### src/rtl/dac_max_pkg.sv
// ---------------------------------------------------------------------------
// dac_max_pkg
// Shared definitions for the sequential max-finder (max_search_seq):
//   - default frame geometry N_DEF / W_DEF / IW_DEF
//   - scan FSM state encoding scan_state_t
//   - clog2 helper used for index-width legality checks
// ---------------------------------------------------------------------------
package dac_max_pkg;

  localparam int N_DEF  = 18;
  localparam int W_DEF  = 7;
  localparam int IW_DEF = 5;

  typedef enum logic [1:0] {
    IDLE = 2'd0,
    SCAN = 2'd1,
    DONE = 2'd2
  } scan_state_t;

  // Ceiling log2; clog2(1) is 0.
  function automatic int clog2(input int value);
    int res;
    res = 0;
    while ((1 << res) < value) res++;
    return res;
  endfunction

endpackage

### src/rtl/max_search_seq_if.sv
// ---------------------------------------------------------------------------
// max_search_seq_if
// Frame request / result bundle for max_search_seq.
//   start    : request to capture data_in and begin a scan
//   data_in  : flat frame, code k at [k*W+W-1 : k*W]
//   busy     : scan in progress (SCAN or DONE)
//   done     : one-cycle result strobe
//   max_out  : frame maximum, held until the next done
//   max_idx  : index of the maximum (only with MAX_INDEX_EN)
// Modports: master (frame producer), slave (max_search_seq).
// Configuration macro: MAX_INDEX_EN adds max_idx.
// ---------------------------------------------------------------------------
interface max_search_seq_if #(
  parameter int N  = 18,
  parameter int W  = 7,
  parameter int IW = 5
) ();

  logic           start;
  logic [N*W-1:0] data_in;
  logic           busy;
  logic           done;
  logic [W-1:0]   max_out;
`ifdef MAX_INDEX_EN
  logic [IW-1:0]  max_idx;
`endif

  // The index output must be able to name every code in the frame.
  if ((1 << IW) < N) begin : g_iw_too_small
    $error("max_search_seq_if: IW too small for N");
  end

`ifdef MAX_INDEX_EN
  modport master (output start, data_in, input busy, done, max_out, max_idx);
  modport slave  (input start, data_in, output busy, done, max_out, max_idx);
`else
  modport master (output start, data_in, input busy, done, max_out);
  modport slave  (input start, data_in, output busy, done, max_out);
`endif

endinterface

### src/rtl/max_cmp2.sv
// ---------------------------------------------------------------------------
// max_cmp2
// W-bit unsigned 2-input max.
//   in0_i, in1_i : operands
//   max_o        : larger operand (in1_i on a tie)
//   sel_o        : 1 when in1_i >= in0_i
// ---------------------------------------------------------------------------
module max_cmp2 #(
  parameter int W = 7
) (
  input  logic [W-1:0] in0_i,
  input  logic [W-1:0] in1_i,
  output logic [W-1:0] max_o,
  output logic         sel_o
);

  // >= makes ties resolve to in1, which the scan uses as "later index wins".
  assign sel_o = (in1_i >= in0_i);
  assign max_o = sel_o ? in1_i : in0_i;

endmodule

### src/rtl/max_search_seq.sv
// ---------------------------------------------------------------------------
// max_search_seq
// Sequential max-finder: captures a frame of N unsigned W-bit codes on an
// accepted start, then scans them with one shared comparator, one code per
// cycle. done pulses N cycles after start is accepted, with max_out (and
// max_idx) valid in that cycle.
// Ports:
//   clk : system clock, rising edge
//   rst : synchronous active-high reset (aborts a scan, clears outputs)
//   bus : max_search_seq_if.slave (start, data_in, busy, done, max_out,
//         max_idx)
// Configuration macro: MAX_INDEX_EN builds the index tracking and max_idx.
// ---------------------------------------------------------------------------
module max_search_seq
  import dac_max_pkg::*;
#(
  parameter int N  = N_DEF,
  parameter int W  = W_DEF,
  parameter int IW = IW_DEF
) (
  input  logic            clk,
  input  logic            rst,
  max_search_seq_if.slave bus
);

  if (N < 2 || N > 32 || clog2(N) > IW) begin : g_param_err
    $error("max_search_seq: illegal N/IW combination");
  end

  scan_state_t   state_q, state_d;
  logic [W-1:0]  frame_q [N];
  logic [W-1:0]  frame_d [N];
  logic [W-1:0]  acc_q, acc_d;
  logic [IW-1:0] cnt_q, cnt_d;
  logic [W-1:0]  max_out_q, max_out_d;
  logic [W-1:0]  cmp_in1;
  logic [W-1:0]  cmp_max;
`ifdef MAX_INDEX_EN
  logic          cmp_sel;
  logic [IW-1:0] acc_idx_q, acc_idx_d;
  logic [IW-1:0] max_idx_q, max_idx_d;
`else
  logic          cmp_sel_unused;
`endif

  assign cmp_in1 = frame_q[cnt_q];

  max_cmp2 #(.W(W)) u_cmp (
    .in0_i (acc_q),
    .in1_i (cmp_in1),
    .max_o (cmp_max),
`ifdef MAX_INDEX_EN
    .sel_o (cmp_sel)
`else
    .sel_o (cmp_sel_unused)
`endif
  );

  always_comb begin
    state_d   = state_q;
    frame_d   = frame_q;
    acc_d     = acc_q;
    cnt_d     = cnt_q;
    max_out_d = max_out_q;
`ifdef MAX_INDEX_EN
    acc_idx_d = acc_idx_q;
    max_idx_d = max_idx_q;
`endif
    case (state_q)
      IDLE: begin
        if (bus.start) begin
          for (int k = 0; k < N; k++) begin
            frame_d[k] = bus.data_in[k*W +: W];
          end
          // Code 0 seeds the accumulator, so the scan starts at index 1.
          acc_d   = bus.data_in[W-1:0];
          cnt_d   = IW'(1);
`ifdef MAX_INDEX_EN
          acc_idx_d = '0;
`endif
          state_d = SCAN;
        end
      end
      SCAN: begin
        acc_d = cmp_max;
`ifdef MAX_INDEX_EN
        if (cmp_sel) acc_idx_d = cnt_q;
`endif
        if (cnt_q == IW'(N - 1)) begin
          // Load the results from the final compare so they are valid
          // during the single DONE cycle.
          max_out_d = cmp_max;
`ifdef MAX_INDEX_EN
          max_idx_d = cmp_sel ? cnt_q : acc_idx_q;
`endif
          state_d   = DONE;
        end else begin
          cnt_d = cnt_q + IW'(1);
        end
      end
      DONE: begin
        state_d = IDLE;
      end
      default: begin
        state_d = IDLE;
      end
    endcase
  end

  always_ff @(posedge clk) begin
    if (rst) begin
      state_q   <= IDLE;
      for (int k = 0; k < N; k++) frame_q[k] <= '0;
      acc_q     <= '0;
      cnt_q     <= '0;
      max_out_q <= '0;
`ifdef MAX_INDEX_EN
      acc_idx_q <= '0;
      max_idx_q <= '0;
`endif
    end else begin
      state_q   <= state_d;
      frame_q   <= frame_d;
      acc_q     <= acc_d;
      cnt_q     <= cnt_d;
      max_out_q <= max_out_d;
`ifdef MAX_INDEX_EN
      acc_idx_q <= acc_idx_d;
      max_idx_q <= max_idx_d;
`endif
    end
  end

  assign bus.busy    = (state_q != IDLE);
  assign bus.done    = (state_q == DONE);
  assign bus.max_out = max_out_q;
`ifdef MAX_INDEX_EN
  assign bus.max_idx = max_idx_q;
`endif

endmodule

### src/flat_wrapper.sv
// flat-port wrapper written by rule: the top's interface ports become plain ports
module max_search_seq_flat import dac_max_pkg::*;
#(
  parameter int N  = N_DEF,
  parameter int W  = W_DEF,
  parameter int IW = IW_DEF
)
  (clk, rst, bus_start, bus_data_in, bus_busy, bus_done, bus_max_out);
  max_search_seq_if #(.N(N), .W(W), .IW(IW)) bus_i ();
  input  logic clk;
  input  logic rst;
  input wire logic [$bits(bus_i.start)-1:0] bus_start;
  input wire logic [$bits(bus_i.data_in)-1:0] bus_data_in;
  output wire logic [$bits(bus_i.busy)-1:0] bus_busy;
  output wire logic [$bits(bus_i.done)-1:0] bus_done;
  output wire logic [$bits(bus_i.max_out)-1:0] bus_max_out;
  assign bus_i.start = bus_start;
  assign bus_i.data_in = bus_data_in;
  assign bus_busy = bus_i.busy;
  assign bus_done = bus_i.done;
  assign bus_max_out = bus_i.max_out;
  max_search_seq #(.N(N), .W(W), .IW(IW)) u_core (.clk(clk), .rst(rst), .bus(bus_i));
endmodule
### config.mk
export PLATFORM = asap7
export DESIGN_NAME = max_search_seq_flat
export DESIGN_NICKNAME = d
export VERILOG_FILES = /design/src/rtl/dac_max_pkg.sv /design/src/rtl/max_search_seq_if.sv /design/src/rtl/max_cmp2.sv /design/src/rtl/max_search_seq.sv /design/src/flat_wrapper.sv
export SDC_FILE = /design/constraint.sdc
export NUM_CORES = 1
export LEC_CHECK = 0
export BUFFER_PORTS_ARGS = -buffer_cell BUFx3_ASAP7_75t_R
export CORE_MARGIN = 0.5
export CORE_UTILIZATION = 45
export CORNER = BC
export CTS_CLUSTER_SIZE = 40
export DETAILED_ROUTE_END_ITERATION = 10
export PLACE_DENSITY = 0.67
export SKIP_CTS_REPAIR_TIMING = 1
export SLEW_MARGIN = 20
export SYNTH_ARGS = -nofsm -noshare
export SYNTH_HDL_FRONTEND = slang
export SYNTH_SLANG_ARGS = --single-unit
### constraint.sdc
# times in ps, capacitances in fF
create_clock -name clk -period 460 [get_ports clk]
set_input_delay 92 -clock clk [delete_from_list [all_inputs] [get_ports clk]]
set_output_delay 92 -clock clk [all_outputs]
set_load 5 [all_outputs]
* Yosys cells after proc, flatten, opt, wreduce, memory -nomap -nowiden *
Index checks and enable logic that the tools add are counted.

storage, ports and cells
  register bits after elaboration = 147
  input port bits = 129
  output and inout bits = 9
  word-level logic and storage cells = 52

operators by class
  $add $sub $neg = 1
  order comparisons = 2
  equal/unequal tests = 6
  multiplexer cells = 12
  bitwise logic cells = 1
  reductions and logical operators = 8

operators with widths
  kind                                                                    count
  7-bit binary-select mux with 5-bit select                               1
  7-bit 2-to-1 mux                                                        4
  7-bit case mux with 2 select lines                                      1
  5-bit 2-to-1 mux                                                        2
  5-bit case mux with 2 select lines                                      1
  2-bit AND reduction                                                     4
  7-bit >= comparator                                                     1
  6-bit >= comparator (second input constant)                             1
  5-bit NOT with 6-bit output                                             1
  5-bit by 1-bit adder with 5-bit output (second input constant)          1
  5-bit equality test (second input constant)                             1
  2-bit 2-to-1 mux                                                        2
  2-bit != test (second input constant)                                   2
  2-bit case mux with 2 select lines                                      1
  2-bit nonzero test                                                      2
  3-bit AND reduction                                                     1
  2-bit by 1-bit equality test with 1-bit output (second input constant)  1
  2-bit equality test (second input constant)                             1
  2-bit zero test                                                         1
  2-bit by 1-bit != test with 1-bit output (second input constant)        1

* Longest topological paths before layout *
Gate-level depths: netlist of the first run.

  word-level depth = 7
  gate-level depth with buffers = 12
  depth with buffers taken out = 10

* Modules after synthesis *
From an unflattened synthesis of the first run, not the netlist that was laid out.

unflattened totals
  cell total of the unflattened synthesis = 812
  area total of the unflattened synthesis = 106.536 µm²

modules (own cells, without submodules)
  module          instances  cells an instance  area each (µm²)  sequential area each (µm²)
  max_search_seq  1          777                102.789          42.865
  max_cmp2        1          35                 3.747            0.000

* Least setup slack after synthesis of the first run *
OpenSTA, ideal clock, no wires.

  path kind = register -> register
  from = reg u_core.cnt_q[1]
  to = reg u_core.acc_q[2]
  data arrival time = 282.7 ps
  setup slack = 163.5 ps
  cell stages (with the launch flop) = 11
  path buffers = 1
  clock period less this slack = 296.5 ps
  path through = DFFHQNx1 BUFx12f AND2x2 OA211x2 OR5x1 OA211x2 OR2x2 AO221x2 AND2x4 AO32x1 AOI211x1

on the way
  word-level cells in the longest chain between the ends = 7

RTL lines
  item                                                    RTL line               text
  start: declaration                                      max_search_seq.sv:34   logic [IW-1:0] cnt_q, cnt_d;
  start signal: assignment                                max_search_seq.sv:125  cnt_q <= cnt_d;
  5-bit NOT with 6-bit output (implied by the code) *     max_search_seq.sv:46   assign cmp_in1 = frame_q[cnt_q];
  7-bit binary-select mux with 5-bit select *             max_search_seq.sv:46
  7-bit 2-to-1 mux (implied by the code) * (2 in series)  max_search_seq.sv:46
  7-bit >= comparator                                     max_cmp2.sv:18         assign sel_o = (in1_i >= in0_i);
  7-bit 2-to-1 mux *                                      max_cmp2.sv:19         assign max_o = sel_o ? in1_i : in0_i;
  7-bit case mux with 2 select lines *                    max_search_seq.sv:69   case (state_q)
  end signal: assignment                                  max_search_seq.sv:114  acc_q <= '0;
  end signal: assignment                                  max_search_seq.sv:124  acc_q <= acc_d;
  end: declaration                                        max_search_seq.sv:33   logic [W-1:0] acc_q, acc_d;

Mark *: on every way between the ends. The rest lies on a longest branch, timed or not. The select of a mux whose other input is x is not followed.
A chain may end at the register's enable or synchronous reset.

* Worst setup path in the final report of the first run *
  from = reg u_core.cnt_q[0]
  to = reg u_core.acc_q[2]

The elaborated chain is that of the path after synthesis.

==> results.sh, run 1 <==
export IMPL_status="finished clean"
export IMPL_gr_usage_all_layers_pct=10.4
export IMPL_final_common_cell="NAND2x1"
export IMPL_p_int_uw=1030
export IMPL_drive_gt1_share_pct=46.2
export IMPL_ys_seq_area_share_pct=39.6
export IMPL_slowest_delay_ps=61
export IMPL_vias=7631
export IMPL_ios=138
export IMPL_synthTopCellsByArea="DFFHQNx1 40%, OA211x2 17%, NAND2x1 15%"
export IMPL_worstHoldStart="u_core.frame_q[121]"
export IMPL_placed_area_sq_um=119
export IMPL_hold_viol=0
export IMPL_switching_share_pct=27.1
export IMPL_ys_ff_latch=147
export IMPL_htreeDepth=4
export IMPL_hold_path_class="flip-flop to flip-flop"
export IMPL_drc_errors=0
export IMPL_clock_sinks=147
export IMPL_wl_um=2300
export IMPL_syn_to_final_growth_pct=15.0
export IMPL_clockBufferDepth=2
export IMPL_mappedNetlistArea_sq_um=108
export IMPL_yosysTopAreaCellShare_pct=39.6
export IMPL_slew_viol_final=0
export IMPL_die_h_um=16.5
export IMPL_syn_nets=934
export IMPL_startpoint="u_core.cnt_q[0]"
export IMPL_final_cell_mix="181 x NAND2x1, 157 x OA211x2, 146 x DFFHQNx1"
export IMPL_holdWs_ps=41.7
export IMPL_comb_power_share_pct=21.3
export IMPL_fin_skew_ps=6.85
export IMPL_seqPwrFrac_pct=40.4
export IMPL_initial_core_util_pct=45.6
export IMPL_ant_nets=0
export IMPL_grt_pass1_wl_um=3560
export IMPL_clk_pin_slew_ps=12
export IMPL_grt_max_degree=83
export IMPL_rr_startpoint="u_core.cnt_q[0]"
export IMPL_grt_pass1_vias=7101
export IMPL_path_class="flip-flop to flip-flop"
export IMPL_cpMostUsedCell="OR3x1"
export IMPL_drtIter0Drc=263
export IMPL_tns_ps=0
export IMPL_core_region_area_sq_um=238
export IMPL_worst_ep_arrival_time_ps=432
export IMPL_max_clock_freq_mhz=2600
export IMPL_cp_max_fo=82
export IMPL_via_per_inst=7.43
export IMPL_design_area_sq_um=124
export IMPL_max_slew_margin_pct=49.2
export IMPL_synth_area_per_cell_sq_um=0.134
export IMPL_yosysUniqueCellTypes=40
export IMPL_rsz0062_at_grt="no"
export IMPL_place_hpwl_um=1590
export IMPL_ir_drop_uv=3630
export IMPL_placementRows=57
export IMPL_dr_pass1_iters=4
export IMPL_max_cap_violations=0
export IMPL_cts_tree="built"
export IMPL_path_cells="BUFx6f > OA211x2 > OR3x1 > AO33x2 > OR3x1 > OR4x1 > AO221x2 > AND2x4 > AO32x1 > AOI211x1"
export IMPL_critical_path_slowest_cell="OA211x2"
export IMPL_yosysWarnings=1
export IMPL_synth_area_leader_cell="DFFHQNx1"
export IMPL_critPathLaunchType="flip-flop"
export IMPL_crit_required_ps=507
export IMPL_clkLatencyLatePin_ps=65
export IMPL_wl_per_cell_um=2.24
export IMPL_end_kind="flip-flop"
export IMPL_die_w_um=16.5
export IMPL_post_route_min_period_ps=384
export IMPL_p_switching_uw=381
export IMPL_p_clk_share_pct=38.3
export IMPL_place_gp_congestion=0.559
export IMPL_dieArea_sq_um=273
export IMPL_root_buffer="BUFx4"
export IMPL_power_density_nw_per_um2=11300
export IMPL_antenna_cells=0
export IMPL_overflow=0
export IMPL_fin_nets=1029
export IMPL_p_leak_uw=0.0801
export IMPL_synthCells=805
export IMPL_setup_viol=0
export IMPL_cts_buffers=17
export IMPL_tightest_slew_ps=163
export IMPL_finalCritPeriodShare_pct=83.5
export IMPL_io_buffers=137
metal layers:
layer | vias up | wire length [um] | GRT usage [%]
M4 | 85 | 165 | 2.46
M2 | 4127 | 997 | 26.6
M1 | 3028 | - | -
M6 | 0 | 0 | 0
M7 | - | 0 | 0
M5 | 0 | 49 | 2.12
M3 | 391 | 1090 | 19.6
metrics by stage:
stage | utilization (%) | cells | power (uW) | setup slack (ps)
after detailed placement | 49.9 | 995 | 880 | 106
after floorplan | - | 805 | 832 | 163
after global routing | 52.4 | 1027 | 1440 | 86.8
after CTS | 52.4 | 1027 | 1410 | 100
final | 52.4 | 1027 | 1410 | 75.8
after global placement | 49.9 | 995 | 879 | 108
cells by family after synthesis:
| kind of cell | Yosys count | share of synthesized area [%] |
|---|---|---|
| simple gates | 274 | 22.4 |
| xor+xnor | 3 | 0.444 |
| compound gates | 259 | 29.7 |
| fa+ha+maj | 1 | 0.121 |
| buf+inv | 121 | 7.82 |
| flops | 147 | 39.6 |
registers in the layout, summed over array words and instances (netlist names):
name / cells
u_core.bus.max_out: 7
u_core.cnt_q: 5
u_core.state_q: 2
u_core.acc_q: 7
u_core.frame_q: 126
final timing paths:
path / end / slack [ps] / cells after the start
setup / recovery: u_core.acc_q[2] / 76 / 10
hold / removal: u_core.frame_q[121] / 42 / 1
setup reg to reg: u_core.acc_q[2] / 76 / 10
hold reg to reg: u_core.frame_q[121] / 42 / 1
power by group through the flow:
stage | logic [uW] | clock network [uW] | registers, uW
finish | 300 | 540 | 569
global route | 313 | 557 | 572
CTS | 298 | 542 | 570
detailed placement | 297 | 0 | 583
global placement | 296 | 0 | 584
floorplan | 255 | 0 | 577
final cells by class:
| type | instances | area [sq um] |
|---|---|---|
| Fill cell | 1278 | 113 |
| Tap cell | 114 | 3.32 |
| Multi-Input combinational cell | 537 | 57.0 |
| Clock inverter | 7 | 0.627 |
| Sequential cell | 147 | 42.9 |
| Clock buffer | 25 | 5.29 |
| Timing Repair Buffer | 146 | 13.0 |
| Inverter | 51 | 2.39 |
critical path: cells and delay by family (launching register included):
kind                   cells  cell delay, ps
AO/OA/AOI/OAI              5             165
AND/OR/NAND/NOR            4              88
flip-flops                 1              50
buffers and inverters      1              29
synthesized netlist by cell type:
master / instances
DFFHQNx1: 147
AND2x4: 2
AO33x2: 5
OA31x2: 1
BUFx12f: 2
NOR2x1: 15
INVx2: 1
AOI221x1: 1
INVx1: 48
OA21x2: 7
AOI211x1: 10
AO32x1: 5
AND2x2: 29
AOI22x1: 4
OR5x1: 1
BUFx3: 6
MAJx2: 1
AO221x1: 3
AND3x1: 11
BUFx6f: 6
AO31x2: 1
OA211x2: 157
OR2x2: 14
OA33x2: 3
OR4x1: 3
OA221x2: 1
NAND2x2: 1
NAND2x1: 181
BUFx4f: 2
OR3x1: 17
AO221x2: 4
OAI21x1: 18
AO22x1: 2
AOI21x1: 4
XNOR2x2: 3
INVx6: 1
AO211x2: 9
BUFx2: 54
INVx5: 1
AO21x1: 24
Power figures use the tool's default switching activity.
==> inputs of run 2 (changes only) <==
- ABC_AREA: default -> 1
- PLACE_DENSITY: 0.67 -> 0.69
- clock period: 460 -> 347 ps (I/O delays scaled with it)
==> run 2 against run 1 <==
  * Non-clock buffer count up 22
  * Clock-buffer cell count down 1
  * Synthesized area up 19%
  * Critical path type unchanged
==> results.sh, run 2 <==
export IMPL_rsz0062_at_grt="no"
export IMPL_ir_drop_uv=4640
export IMPL_syn_nets=1162
export IMPL_placementRows=62
export IMPL_ys_seq_area_share_pct=33.2
export IMPL_synthFlopType="DFFHQNx1"
export IMPL_yosysTopAreaCellShare_pct=33.2
export IMPL_cts_buffers=17
export IMPL_wl_m4_um=202
export IMPL_dr_pass1_iters=3
export IMPL_via_per_inst=7.11
export IMPL_hold_path_class="primary input to flip-flop"
export IMPL_ios=138
export IMPL_yosysUniqueCellTypes=31
export IMPL_finalCritPeriodShare_pct=96.0
export IMPL_synth_common_cells="193 x OA21x2, 147 x DFFHQNx1, 138 x AOI21x1, 99 x NOR2x1, 98 x NAND2x1"
export IMPL_yosysWarnings=1
export IMPL_dieArea_sq_um=322
export IMPL_power_density_nw_per_um2=13800
export IMPL_clkLatencyLatePin_ps=64
export IMPL_place_hpwl_um=2070
export IMPL_drc_errors=0
export IMPL_seqPwrFrac_pct=36.4
export IMPL_final_cell_mix="193 x OA21x2, 158 x BUFx3, 146 x DFFHQNx1"
export IMPL_antenna_cells=0
export IMPL_grt_max_degree=71
export IMPL_setup_viol=0
export IMPL_drive_gt1_share_pct=37.9
export IMPL_p_switching_uw=614
export IMPL_worst_ep_arrival_time_ps=381
export IMPL_max_slew_margin_pct=39.3
export IMPL_place_gp_congestion=0.617
export IMPL_synthCells=1033
export IMPL_root_buffer="BUFx4"
export IMPL_syn_to_final_growth_pct=15.0
export IMPL_clockBufferDepth=2
export IMPL_cts_tree="built"
export IMPL_path_class="flip-flop to flip-flop"
export IMPL_p_clk_share_pct=38.8
export IMPL_initial_core_util_pct=45.8
export IMPL_drt_m2_wl_um=1170
export IMPL_die_h_um=17.9
export IMPL_core_region_area_sq_um=282
export IMPL_end_kind="flip-flop"
export IMPL_wl_um=2780
export IMPL_io_buffers=137
export IMPL_cp_max_fo=20
export IMPL_synth_area_leader_cell="DFFHQNx1"
export IMPL_wl_m3_um=1350
export IMPL_synthArstFlopShare_pct=0
export IMPL_max_cap_violations=0
export IMPL_gr_usage_all_layers_pct=10.7
export IMPL_grt_pass1_vias=8850
export IMPL_drtIter0Drc=163
export IMPL_clk_pin_slew_ps=16
export IMPL_clock_sinks=147
export IMPL_overflow=0
export IMPL_post_route_min_period_ps=333
export IMPL_switching_share_pct=30.0
export IMPL_fin_nets=1274
export IMPL_regMostFlops="u_core.frame_q"
export IMPL_mappedNetlistArea_sq_um=129
export IMPL_max_clock_freq_mhz=3000
export IMPL_final_common_cell="OA21x2"
export IMPL_tightest_slew_ps=194
export IMPL_placed_area_sq_um=141
export IMPL_hold_viol=0
export IMPL_tns_ps=0
export IMPL_synthTopCellsByArea="DFFHQNx1 33%, OA21x2 15%, AOI21x1 12%"
export IMPL_crit_required_ps=395
export IMPL_synth_most_common_cell="OA21x2"
export IMPL_ant_nets=0
export IMPL_slew_viol_final=0
export IMPL_vias=9110
export IMPL_p_leak_uw=0.0926
export IMPL_grt_pass1_wl_um=4360
export IMPL_fin_skew_ps=5.20
export IMPL_design_area_sq_um=148
export IMPL_status="finished clean"
export IMPL_ys_ff_latch=147
export IMPL_synth_area_per_cell_sq_um=0.125
export IMPL_htreeDepth=4
export IMPL_comb_power_share_pct=24.8
export IMPL_critPathLaunchType="flip-flop"
export IMPL_largest_reg_flops=126
export IMPL_die_w_um=17.9
export IMPL_p_int_uw=1430
export IMPL_wl_per_cell_um=2.17
==> run 2: layout make-up <==
class	count	area, sq um
Multi-Input combinational cell	706	74.0
Sequential cell	147	42.9
Clock buffer	24	5.82
Inverter	105	4.87
Clock inverter	7	1.37
Fill cell	1558	134
Timing Repair Buffer	168	15.9
Tap cell	124	3.62
==> run 2: logic make-up (layout without fill, tap and decap cells) <==
logic type / count (synthesis) / after routing / synth area share [%]
and+or+nand+nor: 253 / 253 / 18.4
buffers and inverters: 180 / 304 / 9.42
DFF: 147 / 147 / 33.2
AOI/OAI and AO/OA: 452 / 452 / 38.8
xor gates and xnor gates: 1 / 1 / 0.124
==> run 2: critical path: stages (launching register included) <==
cell      delay, ps
DFFHQNx1         66
INVx5            14
BUFx6f           24
AO21x1           24
AOI21x1          13
NOR2x1           12
NOR2x1           13
OAI21x1          15
NAND2x1          19
XOR2x2           28
OAI21x1          10
NAND2x2          21
AND3x1           28
OAI21x1           9
AOI21x1          10
==> run 2: power by group through the flow <==
| stage | sequential (uW) | combinational, uW | clock [uW] |
|---|---|---|---|
| global placement | 766 | 491 | 0 |
| detailed placement | 766 | 494 | 0 |
| CTS | 748 | 496 | 798 |
| finish | 746 | 508 | 794 |
| floorplan | 757 | 422 | 0 |
| global route | 748 | 529 | 817 |
==> run 2: through the flow <==
step	worst slack [ps]	instances	hold slack, ps	total power, uW	util [%]
6_report	13.8	1281	17.7	2050	52.6
5_1_grt	4.31	1281	13.6	2090	52.6
4_1_cts	12.0	1277	16.4	2040	52.5
3_5_place_dp	14.8	1246	36.3	1260	49.9
3_3_place_gp	19.9	1246	36.1	1260	49.9
2_1_floorplan	61.8	1033	34.7	1180	-
==> run 2: layer usage <==
metal  GRT usage, %  up-vias  part of all wire (%)
M2             25.8     4941                    42
M4             2.83       92                   7.3
M5             2.20        0                   2.0
M1                -     3654                     -
M6                0        0                     0
M3             21.2      423                    49
M7                0        -                     0
==> run 2: final timing paths <==
kind	startpoint	end	slack (ps)	cells past startpoint
max reg2reg	u_core.cnt_q[1]	u_core.acc_q[4]	14	14
min	bus_data_in[82]	u_core.frame_q[47]	18	2
max	u_core.cnt_q[1]	u_core.acc_q[4]	14	14
min reg2reg	u_core.frame_q[123]	u_core.frame_q[123]	37	1
==> inputs of run 3 (changes only) <==
- CELL_PAD_IN_SITES_DETAIL_PLACEMENT: default -> 1
- CELL_PAD_IN_SITES_GLOBAL_PLACEMENT: default -> 2
- CORE_UTILIZATION: 45 -> 34
- PLACE_DENSITY: 0.69 -> default
- PLACE_DENSITY_LB_ADDON: default -> 0.1
==> run 3 against run 2 <==
  * Clock skew down 0.90 ps
  * First-iteration DRC count down 36%
  * Combinational power about the same
  * Sequential share of layout area about the same
  * Worst hold slack worse by 1.2 ps
  * Critical path type unchanged
  * Clock-buffer cell count up 4
  * Setup slack worse by 2.4 ps
  * Non-clock buffer count up 4
  * Register-to-register slack worse by 2 ps
==> results.sh, run 3 (synthesis gave the netlist of run 2 again) <==
export IMPL_core_region_area_sq_um=378
export IMPL_final_common_cell="OA21x2"
export IMPL_status="finished clean"
export IMPL_pre_cts_ws_ps=12.5
export IMPL_placementRows=72
export IMPL_max_slew_margin_pct=28.9
export IMPL_clock_sinks=147
export IMPL_crit_required_ps=398
export IMPL_fin_nets=1278
export IMPL_clkLatencyLatePin_ps=66
export IMPL_power_density_nw_per_um2=13900
export IMPL_path_buf_inv=2
export IMPL_tns_ps=0
export IMPL_wl_per_cell_um=2.49
export IMPL_clk_pin_slew_ps=14
export IMPL_grt_pass1_vias=8758
export IMPL_cts_tree="built"
export IMPL_startpoint="u_core.cnt_q[1]"
export IMPL_cpMostUsedCell="OAI21x1"
export IMPL_place_gp_congestion=0.568
export IMPL_largest_reg_flops=126
export IMPL_ant_nets=0
export IMPL_vias=9156
export IMPL_drive_gt1_share_pct=38.2
export IMPL_finalCritPeriodShare_pct=96.7
export IMPL_slew_viol_final=0
export IMPL_layout_setup_ws_ps=11.4
export IMPL_syn_to_final_growth_pct=15.2
export IMPL_post_route_min_period_ps=336
export IMPL_drtIter0Drc=105
export IMPL_max_cap_violations=0
export IMPL_root_buffer="BUFx4"
export IMPL_fin_util_pct=39.3
export IMPL_hold_path_class="primary input to flip-flop"
export IMPL_hold_viol=0
export IMPL_antenna_cells=0
export IMPL_die_w_um=20.5
export IMPL_critPathLaunchType="flip-flop"
export IMPL_reg2reg_slack_ps=11
export IMPL_worst_ep_arrival_time_ps=386
export IMPL_wl_um=3250
export IMPL_rsz0062_at_grt="no"
export IMPL_via_per_inst=7.01
export IMPL_p_leak_uw=0.0928
export IMPL_io_buffers=137
export IMPL_critical_path_top_delay_family="simple AND/OR/NAND/NOR gates"
export IMPL_max_clock_freq_mhz=2980
export IMPL_cp_max_fo=16
export IMPL_ios=138
export IMPL_die_h_um=20.5
export IMPL_tightest_slew_ps=228
export IMPL_path_cells="BUFx6f > NOR2x2 > NAND2x1 > NAND2x1 > OAI21x1 > NOR2x1 > OAI21x1 > NAND3x1 > NAND2x1 > NOR2x1 > AOI21x1 > INVx4 > NOR2x1 > OAI21x1 > OAI21x1 > AOI21x1"
export IMPL_htreeDepth=4
export IMPL_critical_path_slowest_cell="DFFHQNx2"
export IMPL_grt_pass1_wl_um=4910
export IMPL_clockBufferDepth=2
export IMPL_dr_pass1_iters=2
export IMPL_place_hpwl_um=2430
export IMPL_holdWs_ps=16.4
export IMPL_drc_errors=0
export IMPL_slowest_delay_ps=56
export IMPL_worstHoldStart="bus_data_in[46]"
export IMPL_ir_drop_uv=3610
export IMPL_overflow=0
export IMPL_cts_buffers=17
export IMPL_setup_viol=0
export IMPL_final_cells=1306
export IMPL_gr_usage_all_layers_pct=9.70
export IMPL_initial_core_util_pct=34.2
export IMPL_grt_max_degree=84
export IMPL_path_class="flip-flop to flip-flop"
export IMPL_dieArea_sq_um=420
export IMPL_rr_startpoint="u_core.cnt_q[1]"
export IMPL_fin_skew_ps=4.30
export IMPL_final_cell_mix="193 x OA21x2, 160 x BUFx3, 145 x DFFHQNx1"
export IMPL_regMostFlops="u_core.frame_q"
export IMPL_dp_cells=1274
export IMPL_end_kind="flip-flop"
run 3: where the power goes:
group | internal (uW) | switching, uW | leakage, uW
Clock | 538 | 280 | 0.00659
Combinational | 226 | 280 | 0.0625
Sequential | 704 | 43.4 | 0.0238
run 3: routing by layer:
| metal | up-vias | GRT usage, % | wire, um |
|---|---|---|---|
| M3 | 282 | 19.0 | 1570 |
| M4 | 79 | 2.37 | 128 |
| M1 | 3663 | - | - |
| M2 | 5132 | 24.1 | 1510 |
| M6 | 0 | 0 | 0 |
| M5 | 0 | 1.66 | 43 |
| M7 | - | 0 | 0 |
run 3: final timing paths:
| kind | to | cells after the start |
|---|---|---|
| worst max-delay path | u_core.acc_q[3] | 16 |
| worst min register to register | u_core.frame_q[123] | 1 |
| worst max register to register | u_core.acc_q[3] | 16 |
| worst min-delay path | u_core.frame_q[81] | 2 |
run 3: metrics by stage:
step / instance area, sq um / total power [uW]
detailed placement: 142 / 1270
finish: 149 / 2070
global placement: 142 / 1270
global route: 149 / 2130
floorplan: 129 / 1180
CTS: 149 / 2090
run 3: final cells by class:
cell class / instances / area, sq um
flip-flops and latches: 147 / 42.9
inverters: 105 / 4.87
repair buffers: 172 / 15.9
clock buffers: 28 / 6.43
multi-input cells: 706 / 74.0
well taps: 144 / 4.20
fillers: 2287 / 229
clock inverters: 4 / 0.408
